<file path="src/rtl/ttlock_key_loader_pkg.sv">
// ttlock_key_loader_pkg: shared state encoding and default widths for the key loader.
package ttlock_key_loader_pkg;
   localparam int KEY_W_DEF = 32;
   localparam int CNT_W_DEF = 6;
   typedef enum logic [2:0] {IDLE, SHIFT, CHECK, ARMED, ERROR} state_e;
endpackage

</file>
<file path="src/rtl/ttlock_key_loader_key_shadow_reg.sv">
// key_shadow_reg: serial-to-parallel shadow register with bit counter and running even parity.
module key_shadow_reg #(
   parameter int KEY_W = 32,
   parameter int CNT_W = 6
) (
   input  logic             clk,
   input  logic             rst_n,
   input  logic             clr_i,
   input  logic             xfer_i,
   input  logic             bit_i,
   output logic [KEY_W-1:0] shadow_o,
   output logic [CNT_W-1:0] cnt_o,
   output logic             last_o,
   output logic             par_ok_o
);
   logic [KEY_W-1:0] shadow_q, shadow_d, we;
   logic [CNT_W-1:0] cnt_q, cnt_d;
   logic             par_q, par_d;
   assign last_o = cnt_q == CNT_W'(KEY_W);
   // one-hot write enable; the parity transfer (cnt==KEY_W) matches no slot
   for (genvar i = 0; i < KEY_W; i++) begin : g_we
      assign we[i] = xfer_i && cnt_q == CNT_W'(i);
   end
   always_comb begin
      shadow_d = clr_i ? '0 : (shadow_q & ~we) | (we & {KEY_W{bit_i}});
      cnt_d    = clr_i ? '0 : (xfer_i && !last_o) ? cnt_q + 1'b1 : cnt_q;
      par_d    = clr_i ? 1'b0 : xfer_i ? par_q ^ bit_i : par_q;
   end
   always_ff @(posedge clk or negedge rst_n) begin
      if (!rst_n) begin
         shadow_q <= '0;
         cnt_q    <= '0;
         par_q    <= 1'b0;
      end else begin
         shadow_q <= shadow_d;
         cnt_q    <= cnt_d;
         par_q    <= par_d;
      end
   end
   assign shadow_o = shadow_q;
   assign cnt_o    = cnt_q;
   assign par_ok_o = !par_q;
endmodule

</file>
<file path="src/rtl/ttlock_key_loader.sv">
// ttlock_key_loader: loads a serial parity-checked key and drives it to a locked netlist's key inputs.
module ttlock_key_loader
   import ttlock_key_loader_pkg::*;
#(
   parameter int KEY_W = KEY_W_DEF,
   parameter int CNT_W = CNT_W_DEF
) (
   input  logic             clk,
   input  logic             rst_n,
   input  logic             load_start,
   input  logic             bit_valid,
   input  logic             bit_in,
   output logic             bit_ready,
   output logic [KEY_W-1:0] key_out,
   output logic             key_valid,
   output logic             key_err,
   output logic             busy
);
   state_e           state_q, state_d;
   logic [KEY_W-1:0] key_q, key_d, shadow;
   logic [CNT_W-1:0] cnt;
   logic             xfer, clr, last, par_ok;
   // an abort takes priority over a bit offered in the same cycle
   assign xfer = state_q == SHIFT && bit_valid && !load_start;
   assign clr  = state_d == SHIFT && state_q != SHIFT;
   key_shadow_reg #(.KEY_W(KEY_W), .CNT_W(CNT_W)) u_shadow (
      .clk      (clk),
      .rst_n    (rst_n),
      .clr_i    (clr),
      .xfer_i   (xfer),
      .bit_i    (bit_in),
      .shadow_o (shadow),
      .cnt_o    (cnt),
      .last_o   (last),
      .par_ok_o (par_ok)
   );
   always_comb begin
      state_d = state_q;
      case (state_q)
         IDLE, ARMED, ERROR: state_d = load_start ? SHIFT : state_q;
         SHIFT:              state_d = load_start ? ERROR : (xfer && last) ? CHECK : SHIFT;
         CHECK:              state_d = load_start ? ERROR : par_ok ? ARMED : ERROR;
         default:            state_d = IDLE;
      endcase
      key_d = state_d != ARMED ? '0 : state_q == CHECK ? shadow : key_q;
   end
   always_ff @(posedge clk or negedge rst_n) begin
      if (!rst_n) begin
         state_q <= IDLE;
         key_q   <= '0;
      end else begin
         state_q <= state_d;
         key_q   <= key_d;
      end
   end
   assign bit_ready = state_q == SHIFT;
   assign busy      = state_q == SHIFT || state_q == CHECK;
   assign key_valid = state_q == ARMED;
   assign key_err   = state_q == ERROR;
   assign key_out   = key_q;
endmodule

</file>
<file path="config.mk">
export PLATFORM = asap7
export DESIGN_NAME = ttlock_key_loader
export DESIGN_NICKNAME = d
export VERILOG_FILES = /design/src/rtl/ttlock_key_loader_pkg.sv /design/src/rtl/ttlock_key_loader_key_shadow_reg.sv /design/src/rtl/ttlock_key_loader.sv
export SDC_FILE = /design/constraint.sdc
export NUM_CORES = 1
export LEC_CHECK = 0
export ABC_AREA = 1
export BUFFER_PORTS_ARGS = -buffer_cell BUFx2_ASAP7_75t_R
export CORE_MARGIN = 1
export CORE_UTILIZATION = 25
export CORNER = TC
export CTS_BUF_LIST = BUFx8_ASAP7_75t_R
export DETAILED_ROUTE_END_ITERATION = 7
export PLACE_DENSITY = 0.53
export SKIP_LAST_GASP = 1
export SYNTH_ARGS = -nofsm -noshare
export SYNTH_HDL_FRONTEND = slang
export SYNTH_SLANG_ARGS = --single-unit
</file>
<file path="constraint.sdc">
# times in ps, capacitances in fF
create_clock -name clk -period 880 [get_ports clk]
set_input_delay 132 -clock clk [delete_from_list [all_inputs] [get_ports clk]]
set_output_delay 132 -clock clk [all_outputs]
set_load 0.5 [all_outputs]
</file>
==> qor.csv, run 1 <==
stage,metric,value,unit
die,die_h,17.13,microns
die,pin_count,41,
global_route,grt_max_degree,75,
yosys,ys_ff_latch,74,
worst_setup_path,critical_path_required,748,ps
clocking,clkTransAtPathRegs,16,ps
job,drv_cap,0,
timing,hold_violations,0,
layout,final_net_count,515,
global_route,grt_pass1_wl,1834,microns
timing,whs,73.20,ps
clocking,clock_sinks,74,
timing,final.period_utilization,43.13,%
route,vias,3762,
power_and_ir_drop,p_leak,48.07,nW
route,wl_m4,54,microns
global_route,first_global_vias,3694,
yosys,avgSynthCellArea,0.1413,sq um
layout,final_cell_mix,"74 x DFFASRHQNx1, 74 x TIEHIx1, 64 x INVx1",
yosys,ys_warn_count,1,
timing,drv_slew,0,
worst_setup_path,timing_worst_setup_path_type,flop to output pin,
route,drt_iter0_markers,143,
clocking,cts_root_buf,BUFx8,
hold_path,hold_path_class,flop to flop,
layout,layout-drive-gt1-share,22.14,%
timing,rsz0062_at_grt,no,
worst_setup_path,path_cells,INVx3 -> NAND2x2 -> NOR2x1 -> AO21x1 -> BUFx2,
die,fp.dieW,17.13,microns
clocking,postCtsHoldBufs,0,
timing,max_freq,2635,MHz
placed_design,gp_congestion,0.5177,
power_and_ir_drop,vdd_drop_max,0.7818,mV
clocking,cts_tree,built,
layout,fillers,1087,
worst_setup_path,crit_path_end_kind,output pin,
route,via_per_inst,6.019,
clocking,cts_max_level,3,
clocking,cts_resized,0,
layout,syn2layout_area_growth,16.89,%
timing,finClkSkew,3.063,ps
die,start_util,25.58,%
global_route,overflow,0,
timing,fin_crit,379.5,ps
yosys,synth_cells,405,
timing,setup_viol,0,
clocking,clk_latency,54,ps
worst_setup_path,startpoint_type,flop,
worst_setup_path,worst_path_largest_cell_delay,86,ps
die,die_area,293.4,sq um
timing,tightest_slew,246.3,ps
run_status,status,"complete, no violations",
route,wl_m2,474,microns
clocking,clock_path_buffers,2,
worst_setup_path,cp_slowest_cell,DFFASRHQNx1,
worst_setup_path,reg2reg_slack,521,ps
yosys,ys_types,27,
route,routed_wl,1148,microns
placed_design,dp_hpwl,797.9,microns
route,wl_per_cell,1.837,microns
clocking,numCtsBuffers,9,
power_and_ir_drop,p_comb_share,21.3,%
layout,diodes,0,
power_and_ir_drop,intPower,0.0001128,W
power_and_ir_drop,cellPowerDensity,2735,nW/um^2
timing,max_slew_margin,23.03,%
route,drc_errors,0,
die,core_area,223.7,sq um
worst_setup_path,path_max_fanout,6,
route,final_antenna_net_count,0,
die,core.rowCount,55,
placed_design,portBuffers,40,
worst_setup_path,arrival,248,ps
timing,setup_tns,0,ps
power_and_ir_drop,switchingPower,0.00007010,W
route,wl_m3,580,microns
route,drtPass1Iterations,4,
clocking,post-cts-setup-buffers,0,
yosys,ys_seq_area_share,49.02,%
power_and_ir_drop,power.share.sequential,34.2,%
power_and_ir_drop,swShare,38.32,%
global_route,grt_usage,4.858,%
power_and_ir_drop,clkPwrFrac,44.6,%
yosys,netlist_area,57.23,sq um
-- final timing paths --
kind,from,end,cells past startpoint
hold / removal,u_shadow.shadow_o[30],u_shadow.shadow_o[30],2
hold reg to reg,u_shadow.shadow_o[30],u_shadow.shadow_o[30],2
setup / recovery,state_q[1],busy,5
min in group asynchronous,rst_n,u_shadow.cnt_o[4],2
setup reg to reg,state_q[1],u_shadow.shadow_o[3],8
max in group asynchronous,rst_n,key_out[17],2
-- synthesized netlist by cell type, drive strengths merged --
| master | number | area (sq um) |
|---|---|---|
| BUF | 22 | 2.187 |
| NAND3 | 3 | 0.4811 |
| XOR2 | 1 | 0.1604 |
| OR3 | 32 | 2.799 |
| AO21 | 37 | 3.237 |
| DFFASRHQN | 74 | 28.05 |
| TIEHI | 1 | 0.04374 |
| OAI21 | 3 | 0.3499 |
| OA211 | 32 | 3.732 |
| AOI21 | 33 | 3.849 |
| NOR2 | 18 | 1.691 |
| AND2 | 10 | 0.8748 |
| INV | 69 | 3.208 |
| OR2 | 1 | 0.08748 |
| NAND2 | 52 | 4.782 |
| AO22 | 1 | 0.1312 |
| NOR3 | 1 | 0.1604 |
| AND3 | 14 | 1.225 |
| AOI211 | 1 | 0.1750 |
-- flip-flops by register name, summed over array words and instances, names as in the netlist --
register,cells
u_shadow.par_q,1
key_out,32
state_q,3
u_shadow.shadow_o,32
u_shadow.cnt_o,6
-- kinds of logic after synthesis --
kind of cell,synth area share [%]
AO/OA/AOI/OAI,20.05
XOR/XNOR,0.2803
buffers and inverters,9.427
flip-flops,49.02
other,0.07643
AND/OR/NAND/NOR,21.15
-- critical path: cells and delay by family (launching register included) --
family	cells	cell delay, ps
buffers and inverters	2	36
DFF	1	86
and+or+nand+nor	2	42
AOI/OAI and AO/OA	1	28
-- through the flow --
step	utilization, %	worst slack [ps]	cells	cell area, sq um	total power [W]
4_1_cts	29.90	499.4	625	66.89	0.0001844
3_5_place_dp	28.88	475.5	609	64.62	0.0001029
3_3_place_gp	28.88	481.2	609	64.62	0.0001028
2_1_floorplan	-	547.5	478	60.42	0.0001018
6_report	29.90	500.5	625	66.89	0.0001829
5_1_grt	29.90	492.2	625	66.89	0.0001899
-- power groups by stage --
| stage | combinational (W) | clock [W] | sequential (W) |
|---|---|---|---|
| 2_1_floorplan | 0.0000382 | 0 | 0.0000636 |
| 3_3_place_gp | 0.0000389 | 0 | 0.0000639 |
| 3_5_place_dp | 0.0000389 | 0 | 0.0000640 |
| 4_1_cts | 0.0000390 | 0.0000828 | 0.0000626 |
| 5_1_grt | 0.0000411 | 0.0000861 | 0.0000628 |
| 6_report | 0.0000389 | 0.0000815 | 0.0000625 |
-- layer usage --
metal,track usage (%),vias to the layer above,share of wire (%)
M2,10.62,2141,41
M5,1.750,0,3.3
M4,1.338,38,4.7
M7,0,-,0
M1,-,1453,-
M3,9.978,130,51
M6,0,0,0
-- area by class of cell --
type / count / area, sq um / share of cell area, %
clock buffer: 11 / 1.925 / 2.877
sequential: 74 / 28.05 / 41.94
multi-input combinational: 239 / 23.74 / 35.48
timing repair buffer: 43 / 3.178 / 4.752
inverter: 69 / 3.208 / 4.795
clock inverter: 5 / 0.3499 / 0.5231
tap: 110 / 3.208 / 4.795
tie: 74 / 3.237 / 4.839
Power figures use the tool's default switching activity.
==> run 2, diff against run 1 <==
clock period = 390 ps   (was 880 ps; I/O delays follow)
==> run 2 against run 1 <==
- non-clock buffer count up 3
- largest power group unchanged
- critical path depth up 2
- sequential power grew 130%
- first-iteration DRC count down 22%
- count of clock-buffer cells in the layout rose by 1
- largest cell class unchanged
- register-to-register slack worse by 480 ps
- clock skew up 0.088 ps
==> qor.csv, run 2 (synthesized netlist as in run 1, its figures left out) <==
stage,metric,value,unit
run_status,status,"complete, no violations",
clocking,clock_path_buffers,2,
timing,drv_slew,0,
clocking,cts_max_level,3,
layout,diodes,0,
placed_design,dp_hpwl,859.5,microns
worst_setup_path,critical_path_required,423,ps
timing,tightest_slew,209.4,ps
worst_setup_path,reg2reg_slack,43,ps
clocking,clock_sinks,74,
route,drt_iter0_markers,111,
timing,hold_violations,0,
route,via_per_inst,6.183,
layout,stdcell_count,628,
die,core.rowCount,55,
die,pin_count,41,
layout,final_cell_mix,"74 x DFFASRHQNx1, 74 x TIEHIx1, 63 x INVx1",
global_route,grt_max_degree,40,
worst_setup_path,crit_path_end_kind,flop,
timing,finClkSkew,3.150,ps
layout,syn2layout_area_growth,17.65,%
clocking,postCtsHoldBufs,0,
timing,max_slew_margin,34.55,%
layout,layout-drive-gt1-share,22.78,%
timing,final.period_utilization,88.98,%
worst_setup_path,startpoint_type,flop,
timing,rsz0062_at_grt,no,
clocking,cts_resized,0,
power_and_ir_drop,clkPwrFrac,45.6,%
route,final_antenna_net_count,0,
worst_setup_path,cpLargestDelayFamily,compound AO/OA/AOI/OAI gates,
worst_setup_path,crit_path_frequent_cell,AOI21x1,
placed_design,portBuffers,40,
power_and_ir_drop,cellPowerDensity,6282,nW/um^2
power_and_ir_drop,intPower,0.0002626,W
clocking,clkTransAtPathRegs,16,ps
die,die_area,293.4,sq um
die,core_area,223.7,sq um
die,die_h,17.13,microns
clocking,cts_root_buf,BUFx8,
layout,final_net_count,518,
worst_setup_path,r2r-start,state_q[0],
die,fp.dieW,17.13,microns
global_route,grt_usage,5.063,%
worst_setup_path,worst-path-buf-inv,2,
job,drv_cap,0,
clocking,clk_latency,55,ps
hold_path,hold_path_class,input pin to async pin,
power_and_ir_drop,switchingPower,0.0001603,W
power_and_ir_drop,vdd_drop_max,1.691,mV
worst_setup_path,worst_path_largest_cell_delay,92,ps
power_and_ir_drop,p_comb_share,21.1,%
route,wl_per_cell,1.887,microns
clocking,cts_tree,built,
global_route,overflow,0,
route,routed_wl,1185,microns
worst_setup_path,path_max_fanout,32,
global_route,first_global_vias,3676,
timing,fin_crit,347.0,ps
placed_design,dpl_cell_area,64.94,sq um
timing,max_freq,2882,MHz
layout,final_area,67.33,sq um
timing,setup_viol,0,
worst_setup_path,path_cells,INVx4 -> NAND3x1 -> NOR2x2 -> AOI21x1 -> OAI21x1 -> INVx5 -> AOI21x1,
power_and_ir_drop,swShare,37.90,%
clocking,numCtsBuffers,9,
global_route,grt_pass1_wl,1907,microns
clocking,post-cts-setup-buffers,0,
power_and_ir_drop,power.share.sequential,33.3,%
worst_setup_path,cp_slowest_cell,DFFASRHQNx1,
power_and_ir_drop,total_power,0.0004230,W
timing,setup_tns,0,ps
power_and_ir_drop,p_leak,48.96,nW
placed_design,place_inst,612,
route,vias,3883,
route,drtPass1Iterations,3,
layout,final_util,30.09,%
route,drc_errors,0,
worst_setup_path,timing_worst_setup_path_type,flop to flop,
die,start_util,25.58,%
worst_setup_path,ff2ff_path_depth,7,
worst_setup_path,arrival,380,ps
worst_setup_path,r2r_end,u_shadow.shadow_o[9],
placed_design,gp_congestion,0.5240,
==> run 2: changes by cell type in the layout (fill, tap and decap cells not counted), sizes merged <==
cell / before / now
INV: 74 / 73
BUF: 54 / 58
==> run 2: routing by layer <==
layer  global-route usage [%]  vias to the layer above  wire [microns]
M6                          0                        0               0
M4                      1.299                       38              60
M2                      11.17                     2231             479
M5                      1.967                        0              41
M7                          0                        -               0
M3                      10.28                      155             604
M1                          -                     1459               -
==> run 2: worst max-delay path by stage <==
stage | slack [ps] | endpoint | start | cells past startpoint
after global placement | 53 | u_shadow.shadow_o[27] | state_q[0] | 7
after floorplan | 89 | u_shadow.shadow_o[10] | state_q[0] | 8
final | 43 | u_shadow.shadow_o[9] | state_q[0] | 7
after global routing | 30 | u_shadow.shadow_o[28] | state_q[0] | 7
after CTS | 45 | u_shadow.shadow_o[17] | state_q[0] | 7
after detailed placement | 48 | u_shadow.shadow_o[8] | state_q[0] | 7
==> run 2: power by group through the flow <==
stage / Sequential, W / Clock, W / Combinational (W)
floorplan: 0.000143 / 0 / 0.0000863
global placement: 0.000144 / 0 / 0.0000887
detailed placement: 0.000144 / 0 / 0.0000892
CTS: 0.000141 / 0.000195 / 0.0000894
global route: 0.000141 / 0.000203 / 0.0000942
finish: 0.000141 / 0.000193 / 0.0000893
==> run 2: final cells by class <==
cell class / count / area (sq um)
clock buffers: 12 / 2.100
inverters: 69 / 3.208
clock inverters: 4 / 0.2916
repair buffers: 46 / 3.499
fillers: 1077 / 156.4
tie cells: 74 / 3.237
flip-flops and latches: 74 / 28.05
well taps: 110 / 3.208
multi-input cells: 239 / 23.74
==> run 2: worst reg2reg max path: cells and delay by family, from the launching register on <==
family | cells | stage delay (ps)
DFF | 1 | 92
buffers and inverters | 2 | 73
and+or+nand+nor | 2 | 54
AOI/OAI and AO/OA | 3 | 107
==> run 2: stage by stage <==
stage	hold WS, ps	worst slack (ps)
global route	36.35	29.65
finish	35.11	42.97
CTS	37.36	45.24
global placement	74.25	52.67
detailed placement	74.57	47.95
floorplan	37.34	88.78
==> run 3, diff against run 2 <==
==> constraint.sdc (replaced) <==
# times in ps, capacitances in fF
create_clock -name clk -period 390 [get_ports clk]
set_input_delay 97.5 -clock clk [delete_from_list [all_inputs] [get_ports clk]]
set_output_delay 97.5 -clock clk [all_outputs]
set_load 0.5 [all_outputs]
==> run 3 against run 2 <==
- combinational power hardly changed
- flip-flop and latch count stayed put
- clock power is 8% lower
- critical path depth is 2 lower
- sequential share of layout area is 0.054 points lower
- via count is 4.0% lower
- global-route usage is 0.14 points lower
- power is 3.6% lower
- setup slack better by 3.5 ps
- clock skew is 0.078 ps higher
- fmax is 1.0% higher
- highest routed layer unchanged
==> qor.csv, run 3 (synthesized netlist as in run 1, its figures left out) <==
stage,metric,value,unit
global_route,grt_pass1_wl,1868,microns
clocking,cts_resized,0,
power_and_ir_drop,total_power,0.0004079,W
global_route,overflow,0,
layout,diodes,0,
layout,final_cell_mix,"74 x DFFASRHQNx1, 74 x TIEHIx1, 66 x INVx1",
worst_setup_path,crit_path_end_kind,output pin,
layout,syn2layout_area_growth,17.81,%
clocking,cts_tree,built,
timing,final.period_utilization,88.08,%
worst_setup_path,path_max_fanout,6,
timing,finClkSkew,3.229,ps
die,pin_count,41,
layout,layout-drive-gt1-share,22.50,%
timing,setup_tns,0,ps
die,core.rowCount,55,
placed_design,place_ws,55.16,ps
route,drt_iter0_markers,136,
route,routed_wl,1146,microns
worst_setup_path,arrival,246,ps
clocking,clock_sinks,74,
clocking,numCtsBuffers,9,
global_route,grt_usage,4.926,%
global_route,grt_max_degree,75,
layout,final_util,30.13,%
power_and_ir_drop,vdd_drop_max,1.782,mV
run_status,status,"complete, no violations",
power_and_ir_drop,cellPowerDensity,6050,nW/um^2
power_and_ir_drop,p_leak,49.37,nW
die,die_h,17.13,microns
timing,fin_crit,343.5,ps
placed_design,gp_congestion,0.5281,
timing,max_freq,2911,MHz
timing,setup_viol,0,
timing,max_slew_margin,34.47,%
worst_setup_path,timing_worst_setup_path_type,flop to output pin,
route,via_per_inst,5.916,
global_route,first_global_vias,3586,
placed_design,dp_hpwl,819.7,microns
job,drv_cap,0,
clocking,cts_max_level,3,
power_and_ir_drop,p_comb_share,21.9,%
placed_design,portBuffers,40,
die,core_area,223.7,sq um
clocking,clkTransAtPathRegs,16,ps
route,vias,3727,
layout,final_net_count,520,
route,wl_per_cell,1.819,microns
die,fp.dieW,17.13,microns
clocking,clock_path_buffers,2,
clocking,post-cts-setup-buffers,0,
timing,hold_violations,0,
power_and_ir_drop,intPower,0.0002545,W
timing,rsz0062_at_grt,no,
power_and_ir_drop,power.share.sequential,34.7,%
power_and_ir_drop,clkPwrFrac,43.5,%
power_and_ir_drop,swShare,37.58,%
power_and_ir_drop,switchingPower,0.0001533,W
die,start_util,25.58,%
die,die_area,293.4,sq um
route,drc_errors,0,
hold_path,hold_path_class,input pin to async pin,
timing,drv_slew,0,
clocking,clk_latency,54,ps
worst_setup_path,startpoint_type,flop,
route,final_antenna_net_count,0,
timing,fin_ws,46.47,ps
timing,tightest_slew,209.7,ps
worst_setup_path,critical_path_required,293,ps
clocking,cts_root_buf,BUFx8,
clocking,postCtsHoldBufs,0,
route,drtPass1Iterations,3,
## run 3: changes by cell type in the layout (fill, tap and decap cells not counted)
cell / before / now
INVx1: 63 / 66
BUFx6f: 1 / 3
BUFx8: 12 / 11
INVx3: 4 / 3
INVx4: 2 / 1
## run 3: critical path, stage by stage (launching register included)
cell         delay (ps)
DFFASRHQNx1          86
INVx3                16
NAND2x2              19
NOR2x1               23
AO21x1               28
BUFx2                20
## run 3: per-stage QoR
stage	area, sq um	hold slack, ps	std cells
final	67.42	57.40	630
after global routing	67.42	57.62	630
after CTS	67.42	72.23	630
after detailed placement	65.23	73.59	614
after global placement	65.23	73.95	614
after floorplan	60.42	70.77	478
## run 3: cell type report
class / instances / area [sq um]
Clock buffer: 11 / 1.925
Clock inverter: 5 / 0.2624
Fill cell: 1091 / 156.3
Inverter: 69 / 3.208
Multi-Input combinational cell: 239 / 23.74
Sequential cell: 74 / 28.05
Tap cell: 110 / 3.208
Tie cell: 74 / 3.237
Timing Repair Buffer: 48 / 3.791
## run 3: per-layer routing
metal	GRT usage, %	wire length, microns
M7	0	0
M6	0	0
M5	1.696	32
M4	1.338	55
M3	10.10	589
M2	10.88	469
## run 3: power groups by stage
stage | logic, W | registers, W | clock network, W
finish | 0.0000892 | 0.000141 | 0.000177
global route | 0.0000945 | 0.000142 | 0.000187
CTS | 0.0000898 | 0.000141 | 0.000180
detailed placement | 0.0000896 | 0.000144 | 0
global placement | 0.0000891 | 0.000144 | 0
floorplan | 0.0000863 | 0.000143 | 0
## run 3: final timing paths
kind | from | endpoint | slack [ps] | depth (start not counted)
worst max-delay path | state_q[1] | busy | 46 | 5
worst min-delay path | rst_n | u_shadow.cnt_o[4] | 57 | 2
worst max register to register | u_shadow.cnt_o[2] | u_shadow.cnt_o[3] | 71 | 8
worst min register to register | u_shadow.shadow_o[29] | u_shadow.shadow_o[29] | 74 | 2
max in group asynchronous | rst_n | u_shadow.shadow_o[16] | 268 | 2
min in group clk | u_shadow.shadow_o[29] | u_shadow.shadow_o[29] | 74 | 2
